===== src/rtl/cpu_alu_pkg.sv =====
`default_nettype none
// +----------------------------------------------------------------------+
// | Package     : cpu_alu_pkg                                            |
// | Description : Shared ALU constants: default datapath width and the   |
// |               add/subtract mode encodings.                           |
// | Revision    : 1.0                                                    |
// +----------------------------------------------------------------------+
package cpu_alu_pkg;

    // Default operand/result width for ALU datapaths
    localparam int ALU_WIDTH = 32;

    // Mode encodings driven onto the 'sub' select
    localparam logic ADD = 1'b0;
    localparam logic SUB = 1'b1;

endpackage : cpu_alu_pkg
`default_nettype wire


===== src/rtl/add_chunk.sv =====
`default_nettype none
// +----------------------------------------------------------------------+
// | Module      : add_chunk                                              |
// | Description : Combinational CW-bit adder slice. Reports carry-out    |
// |               and the carry into its MSB, so the last slice of a     |
// |               chain can derive signed overflow.                      |
// | Revision    : 1.0                                                    |
// +----------------------------------------------------------------------+
module add_chunk #(
    parameter int CW = 16
) (
    input  logic [CW-1:0] a,
    input  logic [CW-1:0] b,
    input  logic          cin,
    output logic [CW-1:0] sum,
    output logic          cout,
    output logic          cmsb
);

    logic [CW:0] w_full;

    // One extra bit captures the carry out of the slice
    assign w_full = {1'b0, a} + {1'b0, b} + {{CW{1'b0}}, cin};
    assign sum    = w_full[CW-1:0];
    assign cout   = w_full[CW];
    // Carry into the MSB is recovered from the MSB sum bit: s = a ^ b ^ c
    assign cmsb   = a[CW-1] ^ b[CW-1] ^ w_full[CW-1];

endmodule : add_chunk
`default_nettype wire


===== src/rtl/pipe_add.sv =====
`default_nettype none
// +----------------------------------------------------------------------+
// | Module      : pipe_add                                               |
// | Description : Carry-pipelined adder/subtractor. Stage k adds chunk k |
// |               of the operands with the carry registered by stage k-1;|
// |               one global advance signal stalls the whole pipe.       |
// | Revision    : 1.0                                                    |
// +----------------------------------------------------------------------+
module pipe_add
    import cpu_alu_pkg::*;
#(
    parameter int WIDTH  = ALU_WIDTH,
    parameter int STAGES = 2
) (
    input  logic             clock,
    input  logic             resetn,
    input  logic             in_valid,
    output logic             in_ready,
    input  logic [WIDTH-1:0] a,
    input  logic [WIDTH-1:0] b,
    input  logic             cin,
    input  logic             sub,
    output logic             out_valid,
    input  logic             out_ready,
    output logic [WIDTH-1:0] sum,
    output logic             cout,
    output logic             ovf,
    output logic             zero
);

    // WIDTH must be a multiple of STAGES; each stage owns one chunk
    localparam int CW = WIDTH / STAGES;

    logic w_adv;
    logic w_unused;

    // Stage-boundary views: index k feeds stage k, index STAGES is the output register
    logic             w_v [STAGES+1];
    logic [WIDTH-1:0] w_a [STAGES+1];
    logic [WIDTH-1:0] w_b [STAGES+1];
    logic [WIDTH-1:0] w_s [STAGES+1];
    logic             w_c [STAGES+1];

    // The pipe moves only when the output slot is empty or being drained
    assign w_adv    = !w_v[STAGES] || out_ready;
    assign in_ready = w_adv;

    // Subtraction folds into addition: invert b and the carry-in
    assign w_v[0] = in_valid;
    assign w_a[0] = a;
    assign w_b[0] = (sub == ADD) ? b : ~b;
    assign w_s[0] = '0;
    assign w_c[0] = cin ^ (sub == SUB);

    assign out_valid = w_v[STAGES];
    assign sum       = w_s[STAGES];
    assign cout      = w_c[STAGES];

    // Operands are fully consumed by the last stage
    assign w_unused = ^{w_a[STAGES], w_b[STAGES]};

    genvar k;
    generate
        for (k = 0; k < STAGES; k++) begin : g_stage
            logic [CW-1:0]    w_chunk;
            logic             w_co;
            logic             w_cm;
            logic [WIDTH-1:0] w_nsum;
            logic             r_v;
            logic [WIDTH-1:0] r_a;
            logic [WIDTH-1:0] r_b;
            logic [WIDTH-1:0] r_s;
            logic             r_c;

            add_chunk #(
                .CW (CW)
            ) u_add (
                .a    (w_a[k][k*CW +: CW]),
                .b    (w_b[k][k*CW +: CW]),
                .cin  (w_c[k]),
                .sum  (w_chunk),
                .cout (w_co),
                .cmsb (w_cm)
            );

            // Merge this stage's chunk into the partial sum travelling alongside
            always_comb begin
                w_nsum                = w_s[k];
                w_nsum[k*CW +: CW]    = w_chunk;
            end

            // Stage register: cleared by reset, loaded on global advance, else held
            always_ff @(posedge clock) begin
                if (!resetn) begin
                    r_v <= 1'b0;
                    r_a <= '0;
                    r_b <= '0;
                    r_s <= '0;
                    r_c <= 1'b0;
                end else if (w_adv) begin
                    r_v <= w_v[k];
                    r_a <= w_a[k];
                    r_b <= w_b[k];
                    r_s <= w_nsum;
                    r_c <= w_co;
                end
            end

            assign w_v[k+1] = r_v;
            assign w_a[k+1] = r_a;
            assign w_b[k+1] = r_b;
            assign w_s[k+1] = r_s;
            assign w_c[k+1] = r_c;

            if (k == STAGES - 1) begin : g_last
                logic r_ovf;
                logic r_zero;

                // Flags are registered with the final chunk so they align with sum
                always_ff @(posedge clock) begin
                    if (!resetn) begin
                        r_ovf  <= 1'b0;
                        r_zero <= 1'b0;
                    end else if (w_adv) begin
                        r_ovf  <= w_co ^ w_cm;
                        r_zero <= (w_nsum == '0);
                    end
                end

                assign ovf  = r_ovf;
                assign zero = r_zero;
            end
        end
    endgenerate

endmodule : pipe_add
`default_nettype wire


===== config.mk =====
export PLATFORM = ihp-sg13g2
export DESIGN_NAME = pipe_add
export DESIGN_NICKNAME = d
export VERILOG_FILES = /design/src/rtl/cpu_alu_pkg.sv /design/src/rtl/add_chunk.sv /design/src/rtl/pipe_add.sv
export SDC_FILE = /design/constraint.sdc
export NUM_CORES = 1
export LEC_CHECK = 0
export BUFFER_PORTS_ARGS = -buffer_cell sg13g2_buf_4
export CORE_MARGIN = 20
export CORE_UTILIZATION = 45
export CTS_CLUSTER_DIAMETER = 40
export DETAILED_ROUTE_END_ITERATION = 10
export PLACE_DENSITY_LB_ADDON = 0.1
export SETUP_SLACK_MARGIN = 0.05
export SYNTH_ARGS = -nofsm -noshare
export SYNTH_HDL_FRONTEND = slang
export SYNTH_SLANG_ARGS = --single-unit

===== constraint.sdc =====
create_clock -name clock -period 4.2 [get_ports clock]
set_input_delay 1.26 -clock clock [delete_from_list [all_inputs] [get_ports clock]]
set_output_delay 1.26 -clock clock [all_outputs]
set_load 0.02 [all_outputs]

==> run metrics, run 1 <==
worst-path fanout max 6; biggest area consumer among synthesized cells dfrbpq_1; Seq/Total Area, Yosys 0.385; fin nets 1016; Vias 5319; Worst-Skew Late Latency 0.30 ns; Total Routed Length 20600 um; HPWL reported at the end of detailed placement 16900 um; Antenna Cells 0; Vias/cell 5.58; CP required 4.38 ns; PostCTS Resize Cnt 0; VDD IR max 2800 uV; # setup viols final 0; DRT iter0 DRCs 262; min Tclk post-route 3.51 ns; num tapcells 0; Design Area, Final 13700 um2; vias in the first global route 5392; DRT Metal2 WL 11300 um; Die Ht 196 um; wire length of the first global-routing pass 33700 um; Commonest cells post-synth and2_1 (89), dfrbpq_1 (86), nand2_1 (85); Die W 196 um; RSZ-0062 raised after global routing false; GPL Wtd Cong 0.534; io pins 107; post-DR wirelength/cell 21.6 um; I/O Buffers 106; Crit. End Element flop; failing checks fanout limit; hold_buf cts 0; GRT Util Overall 0.0740; Fmax 0.285 GHz; Cell Area, Synth 10900 um2; initial antenna violation count 0; status finished, violations left; slowest CP cell a221oi_1; Worst setup SP type input port; CTS tree built; Final ANT Viol Nets 0; Distinct cells, synth 35; static leakage 700 nW; initial core utilization 0.465; Rows 40; routed wl Metal4 688 um; Setup Skew 0.00767 ns; Core ar. 23500 um2; HP Class flop to flop; Synth-to-Final Area Change 25.5%; Synth top area share 0.385; placed instance area 12900 um2; max-slew violations 0; layout cell share with drive strength beyond 1 0.137; Max Cap Viol 0; Hold Violations, Final 0; slowest cell delay on critical path 0.35 ns; full die area 38400 um2; most common cell in the synthesized netlist and2_1; worst-path cell chain buf_4, nor2b_2, nor4_2, a221oi_1, o21ai_1, a221oi_1, a22oi_1, nor3_2, nand2_2, a221oi_1, nand2_1, a221oi_1, xnor2_1, o21ai_1, and2_1; Final Cycle Share 0.836; Post CTS Setup Buffer Count 0; GRT overflow 0; Power Density 183 nW/um2; drt drc 0; max-fanout violation count 1; drt pass-1 iters 4; Seq cells post-synth 86; Worst Tran Pin Value 0.339 ns; clock buffer depth 2; Root Driver buf_8; YS warnings 1; CP most frequent cell a221oi_1; pin count of the biggest net entering global routing 17; routed wl Metal3 8610 um; headroom to the max-slew limit 0.865; synth top area cells dfrbpq_1 (38%), xnor2_1 (8.9%), and2_1 (7.4%), o21ai_1 (7.0%), mux2_1 (6.0%); Final TNS setup 0 ns; clock sinks 86; Critical Path AT 3.69 ns; critical path class input port to flop; syn avg cell area 14.6 um2; Clk pin slew, worst setup/hold paths 0.03 ns; top_reg_cell synth dfrbpq_1; H-tree levels 4; gate count of the mapped netlist 750; CTS buffer count 17
worst paths after layout:
path	start	endpoint	slack [ns]	depth (start not counted)
max reg2reg	g_stage[0].r_a[17]	zero	1.82	14
min reg2reg	zero	zero	0.30	2
min	zero	zero	0.30	2
max	a[1]	g_stage[0].r_s[11]	0.69	15
cell type report:
cell class	instances	area (um2)
clock inverters	10	54.4
inverters	20	109
repair buffers	151	1870
multi-input cells	584	6120
fillers	1295	9780
tie cells	86	624
flip-flops and latches	86	4210
clock buffers	17	749
power by group:
group / total [W] / switching [W] / internal (W)
clock network: 0.000839 / 0.000261 / 0.000577
logic: 0.000422 / 0.000204 / 0.000218
registers: 0.00126 / 0.0000447 / 0.00121
total: 0.00252 / 0.000510 / 0.00201
routing by layer:
metal,part of all wire,track usage
Metal3,0.42,0.111
Metal2,0.55,0.194
Metal5,0,0
Metal4,0.033,0
kinds of logic (layout without fill, tap and decap cells):
family	count (synthesis)	in the layout	share of synthesized area
compound gates	147	147	0.130
simple gates	314	314	0.254
flops	86	86	0.385
xor+xnor	87	87	0.115
mux	36	36	0.0597
other cells	1	86	0.000663
buf+inv	79	198	0.0554
critical path: cells and delay by family:
| kind | cells | cell delay [ns] |
|---|---|---|
| AOI/OAI and AO/OA | 7 | 1.50 |
| buffers and inverters | 1 | 0.08 |
| and+or+nand+nor | 6 | 0.76 |
| xor gates and xnor gates | 1 | 0.10 |
stage by stage:
step	power [W]	std cells	setup WS, ns	hold WS (ns)	utilization
after CTS	0.00254	954	0.724	0.311	0.584
after global placement	0.00168	927	0.511	0.287	0.550
after detailed placement	0.00169	927	0.422	0.299	0.550
after floorplan	0.00155	835	0.866	0.277	-
final	0.00252	954	0.690	0.304	0.584
after global routing	0.00262	954	0.421	0.321	0.584
registers in the layout, summed over array words and instances, names as in the netlist:
name	cells
sum	32
zero	1
g_stage.r_b	16
ovf	1
g_stage.r_v	1
g_stage.r_a	16
out_valid	1
g_stage.r_c	1
g_stage.r_s	16
cout	1
placed cells by master, fill, tap and decap left out, types with 4 or more instances in the layout:
master and instances:
nor2b_1 8, nand3_1 21, o21ai_1 84, inv_1 30
nor4_1 13, a21o_1 7, a22oi_1 14, nand2_1 85
nand4_1 10, or3_1 4, nor2_1 30, xnor2_1 67
a221oi_1 6, xor2_1 20, nand2b_1 18, mux2_1 36
dfrbpq_1 86, buf_1 45, a21oi_1 35, or4_1 5
buf_4 106, and2_1 89, or2_1 11, nor3_1 7
tiehi 86, buf_16 16
Power figures use the tool's default switching activity.
==> inputs of run 2 (changes only) <==
- clock period: 4.2 -> 3.16 ns (I/O delays scaled with it)
==> run metrics, run 2 (synthesized netlist as in run 1, its figures left out) <==
Final ANT Viol Nets 0 (unchanged); Clk pin slew, worst setup/hold paths 0.03 ns (about the same); Switch Pwr 0.000683 W (was 0.000510 W); static leakage 690 nW (was 700 nW); num tapcells 0 (unchanged); PostCTS Resize Cnt 0 (unchanged); drt drc 0 (unchanged); status finished, violations left (unchanged); RSZ-0062 raised after global routing false (unchanged); drt pass-1 iters 4 (unchanged); vias in the first global route 5551 (was 5392); Final TNS setup 0 ns (unchanged); Worst Hold End zero (unchanged); Vias 5290 (was 5319); initial core utilization 0.465 (unchanged); Worst Hold Launch zero (unchanged); GRT overflow 0 (unchanged); Rows 40 (unchanged); Fmax 0.342 GHz; Worst Tran Pin Value 0.292 ns (was 0.339 ns); io pins 107 (unchanged); Setup Skew 0.00764 ns (was 0.00767 ns); Crit. End Element flop (unchanged); Design Area, Final 13800 um2 (was 13700 um2); RR Startpoint g_stage[0].r_b[16] (was g_stage[0].r_a[17]); Total Routed Length 20800 um (was 20600 um); Die W 196 um (unchanged); dpl ws -0.0866 ns (was 0.422 ns); DRT iter0 DRCs 276 (was 262); min Tclk post-route 2.93 ns; layout cell share with drive strength beyond 1 0.137 (about the same); max-slew violations 0 (unchanged); Comb pwr share 0.169 (was 0.168); I/O Buffers 106 (unchanged); most frequent cells in the layout buf_4 (107), and2_1 (89), dfrbpq_1 (86), tiehi (86), nand2_1 (85) (was buf_4 (106), and2_1 (89), dfrbpq_1 (86), tiehi (86), nand2_1 (85)); Critical Path AT 3.11 ns (was 3.69 ns); Internal Power 0.00267 W (was 0.00201 W); Antenna Cells 0 (unchanged); # setup viols final 0 (unchanged); number of fill cells in the layout 1309 (was 1295); fin util 0.587 (was 0.584); Flop pwr share 0.498 (was 0.499); clock sinks 86 (unchanged); max-fanout violation count 1 (unchanged); max reg flops 32 (unchanged); R2R cell count 14 (unchanged); HP Class flop to flop (unchanged); CTS buffer count 17 (unchanged); CTS tree built (unchanged); HPWL reported at the end of detailed placement 17000 um (was 16900 um); worst-path fanout max 6 (unchanged); wire length of the first global-routing pass 34100 um (was 33700 um); critical path class input port to flop (unchanged); pin count of the biggest net entering global routing 17 (unchanged); fin nets 1024 (was 1016); Layout Cells excl Fill 962 (was 954); initial antenna violation count 0 (unchanged); Vias/cell 5.50 (was 5.58); Final Cycle Share 0.927; Worst setup SP type input port (unchanged); Core ar. 23500 um2 (unchanged); Worst-Skew Late Latency 0.30 ns (about the same); Die Ht 196 um (unchanged); Switching Share 0.203 (about the same); clock buffer depth 2 (unchanged); CP required 3.34 ns (was 4.38 ns); GPL Wtd Cong 0.538 (was 0.534); placed insts 934 (was 927); post-DR wirelength/cell 21.7 um (was 21.6 um); R2R Setup Slk 0.73 ns (was 1.82 ns); failing checks fanout limit (unchanged); placed instance area 13000 um2 (was 12900 um2); setup ws final 0.232 ns (was 0.690 ns); GRT Util Overall 0.0747 (was 0.0740); Worst Hold Depth 2 (unchanged); VDD IR max 7720 uV (was 2800 uV); Clk network pwr share 0.332 (was 0.333); H-tree levels 4 (unchanged); Synth-to-Final Area Change 26.1% (was 25.5%); Root Driver buf_8 (unchanged); Power Density 243 nW/um2 (was 183 nW/um2); Hold Violations, Final 0 (unchanged); commonest non-fill, non-tap cell in the layout buf_4 (unchanged); reg2reg end zero (unchanged); full die area 38400 um2 (unchanged); Max Cap Viol 0 (unchanged); headroom to the max-slew limit 0.884 (was 0.865)
==> run 2: cell count changes in the layout (fill, tap and decap cells not counted) <==
cell | previous run | this run
buf_1 | 45 | 52
buf_4 | 106 | 107
==> run 2: worst max path at each step <==
stage          startpoint                 end  slack (ns)
2_1_floorplan        a[0]  g_stage[0].r_s[15]        0.14
3_3_place_gp         a[1]  g_stage[0].r_s[15]       0.003
3_5_place_dp         a[1]  g_stage[0].r_s[11]       -0.09
4_1_cts              a[1]  g_stage[0].r_s[11]        0.22
5_1_grt              a[1]  g_stage[0].r_s[11]        0.03
6_report             a[1]  g_stage[0].r_s[11]        0.23
==> run 2: power groups by stage <==
stage               Clock (W)  Sequential [W]  Combinational, W
floorplan                   0         0.00168          0.000377
global placement            0         0.00168          0.000550
detailed placement          0         0.00169          0.000565
CTS                   0.00114         0.00167          0.000568
global route          0.00118         0.00168          0.000630
finish                0.00112         0.00167          0.000568
==> run 2: worst max-delay path: stages <==
cell and delay [ns]:
buf_4 0.08, nor2b_2 0.12, nor4_2 0.06, a221oi_1 0.09, o21ai_1 0.11, a221oi_1 0.28, a22oi_1 0.15, buf_4 0.12
buf_1 0.07, nor3_2 0.13, nand2_2 0.10, a221oi_1 0.26, o21ai_1 0.12, a221oi_1 0.18, xnor2_1 0.11, o21ai_1 0.09
and2_1 0.10
==> run 2: metal layers <==
| layer | share of wire | track usage | up-vias | wire [um] |
|---|---|---|---|---|
| Metal5 | 0 | 0 | - | 0 |
| Metal2 | 0.56 | 0.198 | 2282 | 11700 |
| Metal3 | 0.41 | 0.111 | 100 | 8610 |
| Metal1 | - | - | 2908 | - |
| Metal4 | 0.023 | 0 | 0 | 483 |
==> run 2: area by class of cell <==
class	instances	area, um2	share of cell area
Timing Repair Buffer	159	1930	0.140
Multi-Input combinational cell	584	6120	0.443
Clock buffer	17	749	0.0543
Inverter	20	109	0.00789
Tie cell	86	624	0.0452
Sequential cell	86	4210	0.305
Clock inverter	10	54.4	0.00394
==> run 2: what timing repair did <==
action / 4_1_cts / 5_1_grt
setup buffers: 0 / 1
setup endpoints to repair: 0 / 3
hold buffers: 0 / 0
hold endpoints to repair: 0 / 0
==> run 2: stage by stage <==
step	total power, W	hold WS [ns]
floorplan	0.00206	0.277
global placement	0.00223	0.286
detailed placement	0.00225	0.287
CTS	0.00338	0.296
global route	0.00349	0.338
finish	0.00336	0.295
==> inputs of run 3 (changes only) <==
- GPL_TIMING_DRIVEN: unset -> 0
==> run metrics, run 3 (synthesized netlist as in run 1, its figures left out) <==
vias in the first global route 5623 (was 5551); Switch Pwr 0.000704 W (was 0.000683 W); hold_ws 0.302 ns (was 0.295 ns); Rows 40 (unchanged); CTS tree built (unchanged); Worst Hold Launch zero (unchanged); pin count of the biggest net entering global routing 17 (unchanged); layout cell share with drive strength beyond 1 0.134 (was 0.137); HPWL reported at the end of detailed placement 20400 um (was 17000 um); commonest non-fill, non-tap cell in the layout buf_4 (unchanged); DRT iter0 DRCs 333 (was 276); slowest cell delay on critical path 0.18 ns (was 0.28 ns); Hold Violations, Final 0 (unchanged); Worst Hold Depth 2 (unchanged); Clk network pwr share 0.332 (about the same); headroom to the max-slew limit 0.874 (was 0.884); drt drc 0 (unchanged); Worst Tran Pin Value 0.316 ns (was 0.292 ns); Worst Hold End zero (unchanged); Internal Power 0.00268 W (was 0.00267 W); Setup Skew 0.0113 ns (was 0.00764 ns); Design Area, Final 14000 um2 (was 13800 um2); full die area 38400 um2 (unchanged); initial core utilization 0.465 (unchanged); VDD IR max 3940 uV (was 7720 uV); clock buffer depth 2 (unchanged); Die W 196 um (unchanged); num tapcells 0 (unchanged); RR Startpoint g_stage[0].r_a[16] (was g_stage[0].r_b[16]); setup ws final 0.204 ns (was 0.232 ns); placed instance area 13200 um2 (was 13000 um2); HP Class flop to flop (unchanged); drt pass-1 iters 4 (unchanged); Final Cycle Share 0.935 (was 0.927); hold_buf cts 0 (unchanged); Switching Share 0.208 (was 0.203); GRT overflow 0 (unchanged); H-tree levels 4 (unchanged); CTS buffer count 17 (unchanged); worst-path cell chain buf_4, nor2b_2, nor4_2, a221oi_1, o21ai_1, a221oi_1, buf_2, a22oi_1, buf_4, or4_1, nand4_1, a22oi_1, or4_1, buf_2, or2_1, nand4_1, xnor2_1, o21ai_1 (was buf_4, nor2b_2, nor4_2, a221oi_1, o21ai_1, a221oi_1, a22oi_1, buf_4, buf_1, nor3_2, nand2_2, a221oi_1, o21ai_1, a221oi_1, xnor2_1, o21ai_1, and2_1); # setup viols final 0 (unchanged); I/O Buffers 94 (was 106); Max Cap Viol 0 (unchanged); R2R Setup Slk 0.69 ns (was 0.73 ns); Power Density 241 nW/um2 (was 243 nW/um2); clock sinks 86 (unchanged); Worst setup SP type input port (unchanged); Final ANT Viol Nets 0 (unchanged); CP required 3.32 ns (was 3.34 ns); Comb pwr share 0.177 (was 0.169); most frequent cells in the layout buf_4 (97), and2_1 (89), dfrbpq_1 (86), tiehi (86), nand2_1 (85) (was buf_4 (107), and2_1 (89), dfrbpq_1 (86), tiehi (86), nand2_1 (85)); reg2reg end zero (unchanged); initial antenna violation count 0 (unchanged); Vias/cell 5.59 (was 5.50); post-DR wirelength/cell 24.8 um (was 21.7 um); slowest CP cell nand4_1 (was a221oi_1); Root Driver buf_8 (unchanged); Synth-to-Final Area Change 28.1% (was 26.1%); GRT Util Overall 0.0865 (was 0.0747); Die Ht 196 um (unchanged); GPL Wtd Cong 0.530 (was 0.538); dpl ws -0.469 ns (was -0.0866 ns); wire length of the first global-routing pass 38400 um (was 34100 um); Crit. End Element flop (unchanged); Flop pwr share 0.491 (was 0.498); critical path class input port to flop (unchanged); Clk pin slew, worst setup/hold paths 0.03 ns (about the same); fin nets 1056 (was 1024); Fmax 0.338 GHz (was 0.342 GHz); min Tclk post-route 2.96 ns (was 2.93 ns); worst-path fanout max 6 (unchanged); status finished, violations left (unchanged); RSZ-0062 raised after global routing false (unchanged); io pins 107 (unchanged); Vias 5561 (was 5290); static leakage 677 nW (was 690 nW); Total Routed Length 24600 um (was 20800 um); Core ar. 23500 um2 (unchanged); R2R cell count 15 (was 14); Critical Path AT 3.12 ns (was 3.11 ns); Antenna Cells 0 (unchanged); max-slew violations 0 (unchanged); max-fanout violation count 1 (unchanged); Worst-Skew Late Latency 0.30 ns (about the same); failing checks fanout limit (unchanged); max reg flops 32 (unchanged)
==> run 3: cell types whose count changed in the layout (fill, tap and decap cells not counted) <==
cell,change
buf_1,+32
buf_4,-10
buf_2,+7
buf_8,+3
a21oi_1,-1
a21oi_2,+1
==> run 3: how the worst max path moves through the flow <==
stage / from / to / slack (ns) / depth (start not counted)
after global placement: a[1] / g_stage[0].r_s[15] / -0.09 / 18
after CTS: sub / g_stage[0].r_b[24] / 0.08 / 14
after detailed placement: sub / g_stage[0].r_b[24] / -0.47 / 14
after floorplan: a[0] / g_stage[0].r_s[15] / 0.14 / 18
final: a[1] / g_stage[0].r_s[14] / 0.20 / 18
after global routing: sub / g_stage[0].r_s[13] / 0.06 / 18
==> run 3: worst max-delay path, delay by kind of cell <==
| kind | cells | cell delay, ns |
|---|---|---|
| xor+xnor | 1 | 0.15 |
| buf+inv | 4 | 0.42 |
| compound gates | 6 | 0.67 |
| simple gates | 7 | 0.93 |
==> run 3: area by class of cell <==
cell class	count	area, um2
multi-input cells	584	6120
plain buffers	59	497
fillers	1314	9490
flip-flops and latches	86	4210
inverters	20	109
clock buffers	17	749
repair buffers	132	1650
clock inverters	10	54.4
tie cells	86	624
==> run 3: through the flow <==
stage / cells / utilization / TNS, ns / power [W]
5_1_grt: 994 / 0.596 / 0 / 0.00352
6_report: 994 / 0.596 / 0 / 0.00338
2_1_floorplan: 835 / - / 0 / 0.00206
3_3_place_gp: 929 / 0.550 / -0.308 / 0.00224
3_5_place_dp: 962 / 0.560 / -5.12 / 0.00227
4_1_cts: 989 / 0.594 / 0 / 0.00340
==> run 3: repair_timing <==
| action | CTS | global route |
|---|---|---|
| endpoints found under the setup margin | 8 | 15 |
| gates resized for setup | 2 | 5 |
| setup buffers | 0 | 5 |
| pin swaps | 0 | 2 |
==> run 3: metal layers <==
metal	wire, um	up-vias	global-route usage
Metal1	-	2995	-
Metal4	959	0	0.00470
Metal5	0	-	0
Metal3	9750	139	0.124
Metal2	13900	2427	0.229
==> run 3: power groups by stage <==
stage	clock network [W]	registers (W)	logic, W
global placement	0	0.00167	0.000565
detailed placement	0	0.00168	0.000592
CTS	0.00114	0.00166	0.000595
floorplan	0	0.00168	0.000377
global route	0.00118	0.00167	0.000663
finish	0.00112	0.00166	0.000599
